===== src/rtl/uart_cmd_dec.sv =====
// Byte-stream command decoder behind the UART receiver: assembles 'W'/'R' frames
// (LSB-first address/data) into 32-bit bus commands, with an inter-byte timeout.
module uart_cmd_dec #(
  parameter int unsigned TIMEOUT_CYCLES = 32'd1_000_000
) (
  input  logic        clk_i,
  input  logic        rst_n_i,
  input  logic [7:0]  rx_data_i,
  input  logic        rx_data_vld_i,
  output logic        rx_data_rdy_o,
  output logic        cmd_vld_o,
  input  logic        cmd_rdy_i,
  output logic        cmd_we_o,
  output logic [31:0] cmd_addr_o,
  output logic [31:0] cmd_wdata_o,
  output logic        err_o,
  output logic        tmo_o
);

  typedef enum logic [1:0] {
    IDLE,
    ADDR,
    DATA,
    ISSUE
  } state_e;

  localparam logic [31:0] TMO_LAST = TIMEOUT_CYCLES - 32'd1;
  localparam logic [7:0]  OP_WRITE = 8'h57;
  localparam logic [7:0]  OP_READ  = 8'h52;

  state_e      state_q, state_d;
  logic [1:0]  cnt_q, cnt_d;
  logic [31:0] tcnt_q, tcnt_d;
  logic        we_q, we_d;
  logic [31:0] addr_q, addr_d;
  logic [31:0] wdata_q, wdata_d;
  logic        err_q, err_d;
  logic        tmo_q, tmo_d;
  logic        accept;
  logic        expire;

  // Ready depends on state only, so no combinational path from vld or cmd_rdy.
  assign rx_data_rdy_o = (state_q != ISSUE);
  assign accept        = rx_data_vld_i && rx_data_rdy_o;
  assign expire        = (tcnt_q == TMO_LAST) && !accept;

  always_comb begin
    state_d = state_q;
    cnt_d   = cnt_q;
    tcnt_d  = '0;
    we_d    = we_q;
    addr_d  = addr_q;
    wdata_d = wdata_q;
    err_d   = 1'b0;
    tmo_d   = 1'b0;

    case (state_q)
      IDLE: begin
        if (accept) begin
          cnt_d = '0;
          if (rx_data_i == OP_WRITE) begin
            we_d    = 1'b1;
            wdata_d = '0;
            state_d = ADDR;
          end else if (rx_data_i == OP_READ) begin
            we_d    = 1'b0;
            wdata_d = '0;
            state_d = ADDR;
          end else begin
            err_d = 1'b1;
          end
        end
      end

      ADDR: begin
        if (accept) begin
          addr_d = {rx_data_i, addr_q[31:8]};
          cnt_d  = cnt_q + 2'd1;
          if (cnt_q == 2'd3) begin
            state_d = we_q ? DATA : ISSUE;
          end
        end else if (expire) begin
          state_d = IDLE;
          cnt_d   = '0;
          tmo_d   = 1'b1;
        end else begin
          tcnt_d = tcnt_q + 32'd1;
        end
      end

      DATA: begin
        if (accept) begin
          wdata_d = {rx_data_i, wdata_q[31:8]};
          cnt_d   = cnt_q + 2'd1;
          if (cnt_q == 2'd3) begin
            state_d = ISSUE;
          end
        end else if (expire) begin
          state_d = IDLE;
          cnt_d   = '0;
          tmo_d   = 1'b1;
        end else begin
          tcnt_d = tcnt_q + 32'd1;
        end
      end

      ISSUE: begin
        if (cmd_rdy_i) begin
          state_d = IDLE;
        end
      end

      default: state_d = IDLE;
    endcase
  end

  always_ff @(posedge clk_i or negedge rst_n_i) begin
    if (!rst_n_i) begin
      state_q <= IDLE;
      cnt_q   <= '0;
      tcnt_q  <= '0;
      we_q    <= 1'b0;
      addr_q  <= '0;
      wdata_q <= '0;
      err_q   <= 1'b0;
      tmo_q   <= 1'b0;
    end else begin
      state_q <= state_d;
      cnt_q   <= cnt_d;
      tcnt_q  <= tcnt_d;
      we_q    <= we_d;
      addr_q  <= addr_d;
      wdata_q <= wdata_d;
      err_q   <= err_d;
      tmo_q   <= tmo_d;
    end
  end

  assign cmd_vld_o   = (state_q == ISSUE);
  assign cmd_we_o    = we_q;
  assign cmd_addr_o  = addr_q;
  assign cmd_wdata_o = wdata_q;
  assign err_o       = err_q;
  assign tmo_o       = tmo_q;

endmodule


===== config.mk =====
export PLATFORM = ihp-sg13g2
export DESIGN_NAME = uart_cmd_dec
export DESIGN_NICKNAME = d
export VERILOG_FILES = /design/src/rtl/uart_cmd_dec.sv
export SDC_FILE = /design/constraint.sdc
export NUM_CORES = 1
export LEC_CHECK = 0
export BUFFER_PORTS_ARGS = -buffer_cell sg13g2_buf_2
export CORE_ASPECT_RATIO = 1.4
export CORE_MARGIN = 25
export CORE_UTILIZATION = 55
export DETAILED_ROUTE_END_ITERATION = 7
export PLACE_DENSITY = 0.77
export SYNTH_ARGS = -nofsm -noshare
export SYNTH_HDL_FRONTEND = slang
export SYNTH_SLANG_ARGS = --single-unit

===== constraint.sdc =====
create_clock -name clk_i -period 2.25 [get_ports clk_i]
set_clock_uncertainty 0.05 [all_clocks]
set_input_delay 0.1125 -clock clk_i [delete_from_list [all_inputs] [get_ports clk_i]]
set_output_delay 0.1125 -clock clk_i [all_outputs]
set_load 0.1 [all_outputs]

==> metrics.cfg, run 1 <==
[die]
fp.dieH_um = 198
initial_core_util = 0.570
n_tap_cell = 0
ios = 81
die_w_um = 156
core_sq_mm = 0.0151
fp-row-count = 38
dieArea_sq_mm = 0.0308

[route]
post_drt_wl_per_cell_um = 28.2
finalWirelength_um = 16400
drc_errors = 0
route.vias.total = 3703
dr.pass1.iters = 4
via_per_inst = 6.36
dr.first_iter.drc_count = 297
ant_nets = 0

[logic_synthesis]
synthSimpleGateAreaFrac = 0.186
avgSynthCellArea_sq_um = 18.8
synth.distinct_cells = 29
synth_comb_area_leader = simple AND/OR/NAND/NOR gates
muxShareOfSynthArea = 0.0633
synth_compound_area_frac = 0.0673
syn-cell-area_sq_mm = 0.00860
ys_warn_count = 1
synth-seq-area-share = 0.587
synth_nets = 470
synth-xor-area-share = 0.0506
synth_cells = 458
synth-seq-cells = 103

[placement]
place_inst = 549
port_buffers = 80
place_ws_ns = 0.673
dp_hpwl_um = 12800
gp_congestion = 0.575

[grt]
grt_pass1_wl_um = 25600
grt.overflow.total = 0
grt_max_degree = 17
grt_pass1_vias = 3602
antenna_found_initial = 0
grt_use_total = 0.0745

[worst_setup_path]
cp.arrival_ns = 1.83
end_kind = flip-flop
path_max_fanout = 8
critPathLaunchType = input pin
cp.required_ns = 2.36
worstSetupPathType = in2reg

[hold_path]
hp-class = in2async

[timing]
drv_fanout = 1
slew_viol_final = 0
fmaxAchievable_mhz = 581
timing_worst_slew_pin_value_ns = 0.429
setup_viol = 0
slew_headroom = 0.829
hold_viol = 0
tns_ns = 0
timing.hold.ws_ns = 0.0181
post-route-period-util = 0.765
period_minus_slack_ns = 1.72
rsz0062_at_grt = no
setup_slack_ns = 0.529

[cts]
path_clk_slew_ns = 0.03
cts_buffer_depth = 2
post-cts-setup-buffers = 0
cts_buffers = 17
tritoncts = built
root_buffer = buf_8
cts.sinks = 103
insertion_delay_ns = 0.29
cts-htree-levels = 4

[power_and_ir_drop]
p_total_mw = 6.76
vdd_ir_drop_max_uv = 7170
powerDensity_mw_per_mm2 = 660
leakage_nw = 375

[cells_and_area]
n_antenna_cell = 0
layout-drive-gt1-share = 0.174
finalNonFillerCells = 582
syn_to_final_growth_pct = 19.1
fin_nets = 587

[job]
cap_violations = 0

[status]
outcome = complete, but fails checks
violations = max-fanout violations

cell usage after synthesis, drive strengths merged:
library cell	number	area, sq um
nand2	74	537
nor2b	3	27.2
nor2	41	298
mux2	30	544
nor4	10	131
and4	2	29.0
inv	15	81.6
and3	3	38.1
nor3	7	70.8
dfrbpq	103	5050
a22oi	1	10.8
and2	3	27.2
buf	33	312
o21ai	43	390
nand4	16	174
nand2b	9	81.6
a221oi	4	58.1
xor2	20	290
or3	1	12.7
nand3	18	163
or4	1	14.5
a21oi	7	68.9
a21o	4	50.8
xnor2	10	145
worst paths after layout:
| path | from | to | slack (ns) | cells after the start |
|---|---|---|---|---|
| min | rst_n_i | cmd_wdata_o[29]$_DFFE_PN0P_ | 0.02 | 1 |
| max in group asynchronous | rst_n_i | cmd_addr_o[13]$_DFFE_PN0P_ | 1.42 | 4 |
| min reg2reg | cmd_wdata_o[2]$_DFFE_PN0P_ | cmd_wdata_o[2]$_DFFE_PN0P_ | 0.23 | 2 |
| max reg2reg | tcnt_q[0]$_DFF_PN0_ | tcnt_q[6]$_DFF_PN0_ | 0.66 | 5 |
| min in group clk_i | rx_data_i[2] | cmd_addr_o[26]$_DFFE_PN0P_ | 0.03 | 3 |
| max | rx_data_i[5] | cmd_wdata_o[4]$_DFFE_PN0P_ | 0.53 | 9 |
kinds of logic after synthesis:
group | Yosys count
AND/OR/NAND/NOR | 188
buffers and inverters | 48
XOR/XNOR | 30
flip-flops | 103
multiplexers | 30
AO/OA/AOI/OAI | 59
metal layers:
| metal | GRT usage | vias to the layer above | routed length, um |
|---|---|---|---|
| Metal3 | 0.102 | 116 | 6550 |
| Metal1 | - | 1874 | - |
| Metal4 | 0.00206 | 0 | 777 |
| Metal5 | 0 | - | 0 |
| Metal2 | 0.206 | 1713 | 9090 |
registers in the layout, indices dropped and copies added, names as in the netlist:
register and count:
tcnt_q 32, cmd_wdata_o 32, cnt_q 2, cmd_addr_o 32
cmd_we_o 1, state_q 2, tmo_o 1, err_o 1
worst max-delay path, cell delays in order:
cell and delay (ns):
dlygate4sd3_1 0.38, buf_2 0.10, nand2b_1 0.10, nor4_1 0.30
o21ai_1 0.22, buf_1 0.17, buf_1 0.15, buf_1 0.16
o21ai_1 0.13
power breakdown:
group	internal (mW)	total (mW)	switching [mW]
Combinational	0.491	2.01	1.52
Clock	1.08	1.60	0.519
Sequential	2.98	3.16	0.180
Total	4.54	6.76	2.22
metrics by stage:
stage	instance area, sq um	util
2_1_floorplan	8600	-
3_3_place_gp	9340	0.618
4_1_cts	10200	0.679
5_1_grt	10200	0.679
3_5_place_dp	9340	0.618
6_report	10200	0.679
repair_timing:
item	4_1_cts	5_1_grt
resized for setup	0	0
hold buffers	7	0
hold endpoints to repair	12	0
endpoints found under the setup margin	0	0
placed cells by master, fill, tap and decap left out, types with 2 or more instances in the layout:
cell           Yosys  routed
buf_2              4      80
o21ai_1           43      43
nor3_1             6       6
nand4_1           16      16
a21oi_1            6       6
and4_1             2       2
nand2b_1           9       9
dlygate4sd3_1      0       7
dfrbpq_1         103     103
inv_1             15      24
and2_1             3       3
mux2_1            30      30
xnor2_1           10      10
nand2_1           74      74
buf_1             25      44
nor2b_1            3       3
nor2_1            41      41
and3_1             3       3
xor2_1            20      20
a221oi_1           4       4
nor4_2             2       2
a21o_1             4       4
buf_16             0      16
nand3_1           18      18
nor4_1             8       8
final cells by class:
cell class / instances / area [sq um]
Clock buffer: 17 / 749
Fill cell: 685 / 4850
Inverter: 15 / 81.6
Timing Repair Buffer: 131 / 1160
Sequential cell: 103 / 5050
Clock inverter: 9 / 49.0
Multi-Input combinational cell: 307 / 3160
Power figures use the tool's default switching activity.
==> inputs of run 2 (changes only) <==
Settings changed: ABC_AREA set to 1, PLACE_DENSITY 0.77 to 0.78.
Clock period 2.25 ns to 1.79 ns, I/O delays scaled along.
==> run 2 against run 1 <==
Clock power increased by 26%. Register-to-register slack got worse by 0.75 ns. Core utilization increased by 4.4 points. Largest power group unchanged. The run ends with max-fanout violations, negative setup slack unresolved. Non-clock buffer count increased by 34. Clock-buffer cell count unchanged. Cell area increased by 0.39%. Die area decreased by 4.3%.
==> metrics.cfg, run 2 <==
[worst_setup_path]
end_kind = flip-flop
r2r_slack_ns = -0.09
path_max_fanout = 4
rr_startpoint = tcnt_q[2]$_DFF_PN0_
rr_endpoint = tcnt_q[30]$_DFF_PN0_
cp.required_ns = 1.91
ff2ff_path_depth = 14
critPathLaunchType = flip-flop
cp.arrival_ns = 2.01
worstSetupPathType = reg2reg

[timing]
rsz0062_at_grt = yes
hold_viol = 0
setup_slack_ns = -0.0930
fmaxAchievable_mhz = 531
setup_viol = 7
slew_viol_final = 0
post-route-period-util = 1.05
slew_headroom = 0.900
tns_ns = -0.516
drv_fanout = 1
timing_worst_slew_pin_value_ns = 0.250
period_minus_slack_ns = 1.88

[logic_synthesis]
synth_nets = 493
synth_top_flop_cell = dfrbpq_1
synth.most_common_cell = dfrbpq_1
synth.distinct_cells = 21
yosys-top-cells-area = dfrbpq_1 62%, o21ai_1 6.3%, inv_1 5.5%
synth_top_area_share = 0.624
synth-seq-area-share = 0.624
avgSynthCellArea_sq_um = 16.8
ys_warn_count = 1
synth-seq-cells = 103
synthTopCellsByCount = 103 x dfrbpq_1, 82 x inv_1, 57 x nor2_1
syn-cell-area_sq_mm = 0.00809
synth_top_cell_by_area = dfrbpq_1
synth_cells = 481

[route]
ant_nets = 0
via_per_inst = 5.99
wl_metal4_um = 779
finalWirelength_um = 16500
dr_wl_metal3_um = 6640
dr.first_iter.drc_count = 284
dr.pass1.iters = 4
route.vias.total = 3924
wl_metal2_um = 9030
post_drt_wl_per_cell_um = 25.1
drc_errors = 0

[cells_and_area]
layout-drive-gt1-share = 0.206
n_antenna_cell = 0
finish.utilization = 0.723
final_cell_mix = 100 x dfrbpq_1, 89 x buf_2, 87 x inv_1, 66 x buf_1
fin_nets = 660
syn_to_final_growth_pct = 27.2
layout_commonest_cell = dfrbpq_1
fill_cells = 602

[die]
fp.dieH_um = 193
die_w_um = 152
initial_core_util = 0.568
n_tap_cell = 0
core_sq_mm = 0.0142
ios = 81
fp-row-count = 37
dieArea_sq_mm = 0.0295

[cts]
root_buffer = buf_8
cts-htree-levels = 4
insertion_delay_ns = 0.29
cts_buffers = 17
cts_buffer_depth = 2
tritoncts = built
cts.sinks = 103
path_clk_slew_ns = 0.03

[power_and_ir_drop]
power_frac_comb = 0.372
vdd_ir_drop_max_uv = 12400
swShare = 0.396
clockPowerShare = 0.197
power_switching_mw = 4.04
p_total_mw = 10.2
leakage_nw = 323
seqPwrFrac = 0.431
powerDensity_mw_per_mm2 = 992
p_int_mw = 6.16

[hold_path]
holdPathStages = 3
hp-class = in2reg
min_to = state_q[1]$_DFFE_PN0P_
hp-start = rx_data_vld_i

[placement]
dp_hpwl_um = 12600
gp_congestion = 0.548
port_buffers = 80
place_ws_ns = -0.133

[grt]
antenna_found_initial = 0
grt_max_degree = 17
grt_pass1_wl_um = 25700
grt.overflow.total = 0
grt_use_total = 0.0769
grt_pass1_vias = 3794

[status]
violations = max-fanout violations, negative setup slack
outcome = complete, but fails checks

[job]
cap_violations = 0

run 2: area by class of cell:
| class | count | area [sq um] | share of cell area |
|---|---|---|---|
| clock inverters | 9 | 49.0 | 0.00476 |
| inverters | 82 | 454 | 0.0441 |
| multi-input cells | 279 | 2530 | 0.246 |
| clock buffers | 17 | 749 | 0.0728 |
| flip-flops and latches | 103 | 5050 | 0.491 |
| repair buffers | 165 | 1460 | 0.141 |
run 2: repair_timing:
action	CTS	global route
setup endpoints to repair	7	13
hold endpoints to repair	16	0
hold buffers	8	0
pin swaps	0	1
setup buffers	5	5
gates resized for setup	8	14
run 2: routing by layer:
| metal | part of all wire | vias up | global-route usage |
|---|---|---|---|
| Metal1 | - | 1994 | - |
| Metal2 | 0.55 | 1811 | 0.212 |
| Metal3 | 0.40 | 119 | 0.106 |
| Metal4 | 0.047 | 0 | 0.00438 |
| Metal5 | 0 | - | 0 |
run 2: worst max-delay path by stage:
| stage | startpoint | to | slack (ns) | cells after the start |
|---|---|---|---|---|
| 2_1_floorplan | tcnt_q[0]$_DFF_PN0_ | tcnt_q[31]$_DFF_PN0_ | -0.30 | 13 |
| 6_report | tcnt_q[2]$_DFF_PN0_ | tcnt_q[30]$_DFF_PN0_ | -0.09 | 14 |
| 3_5_place_dp | tcnt_q[2]$_DFF_PN0_ | tcnt_q[28]$_DFF_PN0_ | -0.13 | 14 |
| 4_1_cts | tcnt_q[1]$_DFF_PN0_ | tcnt_q[30]$_DFF_PN0_ | -0.09 | 14 |
| 3_3_place_gp | tcnt_q[0]$_DFF_PN0_ | tcnt_q[28]$_DFF_PN0_ | -0.04 | 14 |
| 5_1_grt | tcnt_q[3]$_DFF_PN0_ | tcnt_q[27]$_DFF_PN0_ | -0.23 | 14 |
run 2: kinds of logic (layout without fill, tap and decap cells):
| logic type | count (synthesis) | count (layout) | share of synthesized area |
|---|---|---|---|
| multiplexers | 5 | 5 | 0.0112 |
| flip-flops | 103 | 103 | 0.624 |
| AND/OR/NAND/NOR | 196 | 196 | 0.206 |
| AO/OA/AOI/OAI | 78 | 78 | 0.0884 |
| buffers and inverters | 99 | 273 | 0.0704 |
run 2: worst max-delay path, cell delays in order, from the launching register on:
cell and delay (ns):
dfrbpq_2 0.19, inv_2 0.04, nor3_2 0.10, nand4_1 0.15
nor3_2 0.11, nand4_1 0.16, nor3_2 0.11, nand4_1 0.15
nor3_2 0.11, nand4_1 0.17, nor3_2 0.15, nand3_1 0.12
buf_1 0.10, nand2_2 0.03, a21oi_2 0.03
run 2: through the flow:
| step | instance area [sq um] | hold WS [ns] | std cells |
|---|---|---|---|
| after floorplan | 8100 | 0.137 | 481 |
| after global placement | 9230 | 0.228 | 613 |
| after detailed placement | 9230 | 0.231 | 613 |
| after CTS | 10200 | 0.0325 | 652 |
| after global routing | 10300 | 0.0509 | 655 |
| final | 10300 | 0.0462 | 655 |
run 2: power by group through the flow:
stage | sequential (mW) | combinational (mW) | clock [mW]
after floorplan | 6.51 | 0.767 | 0
after global placement | 4.40 | 3.74 | 0
after detailed placement | 4.42 | 3.78 | 0
after CTS | 4.40 | 3.82 | 2.03
after global routing | 4.45 | 4.00 | 2.11
final | 4.40 | 3.80 | 2.01
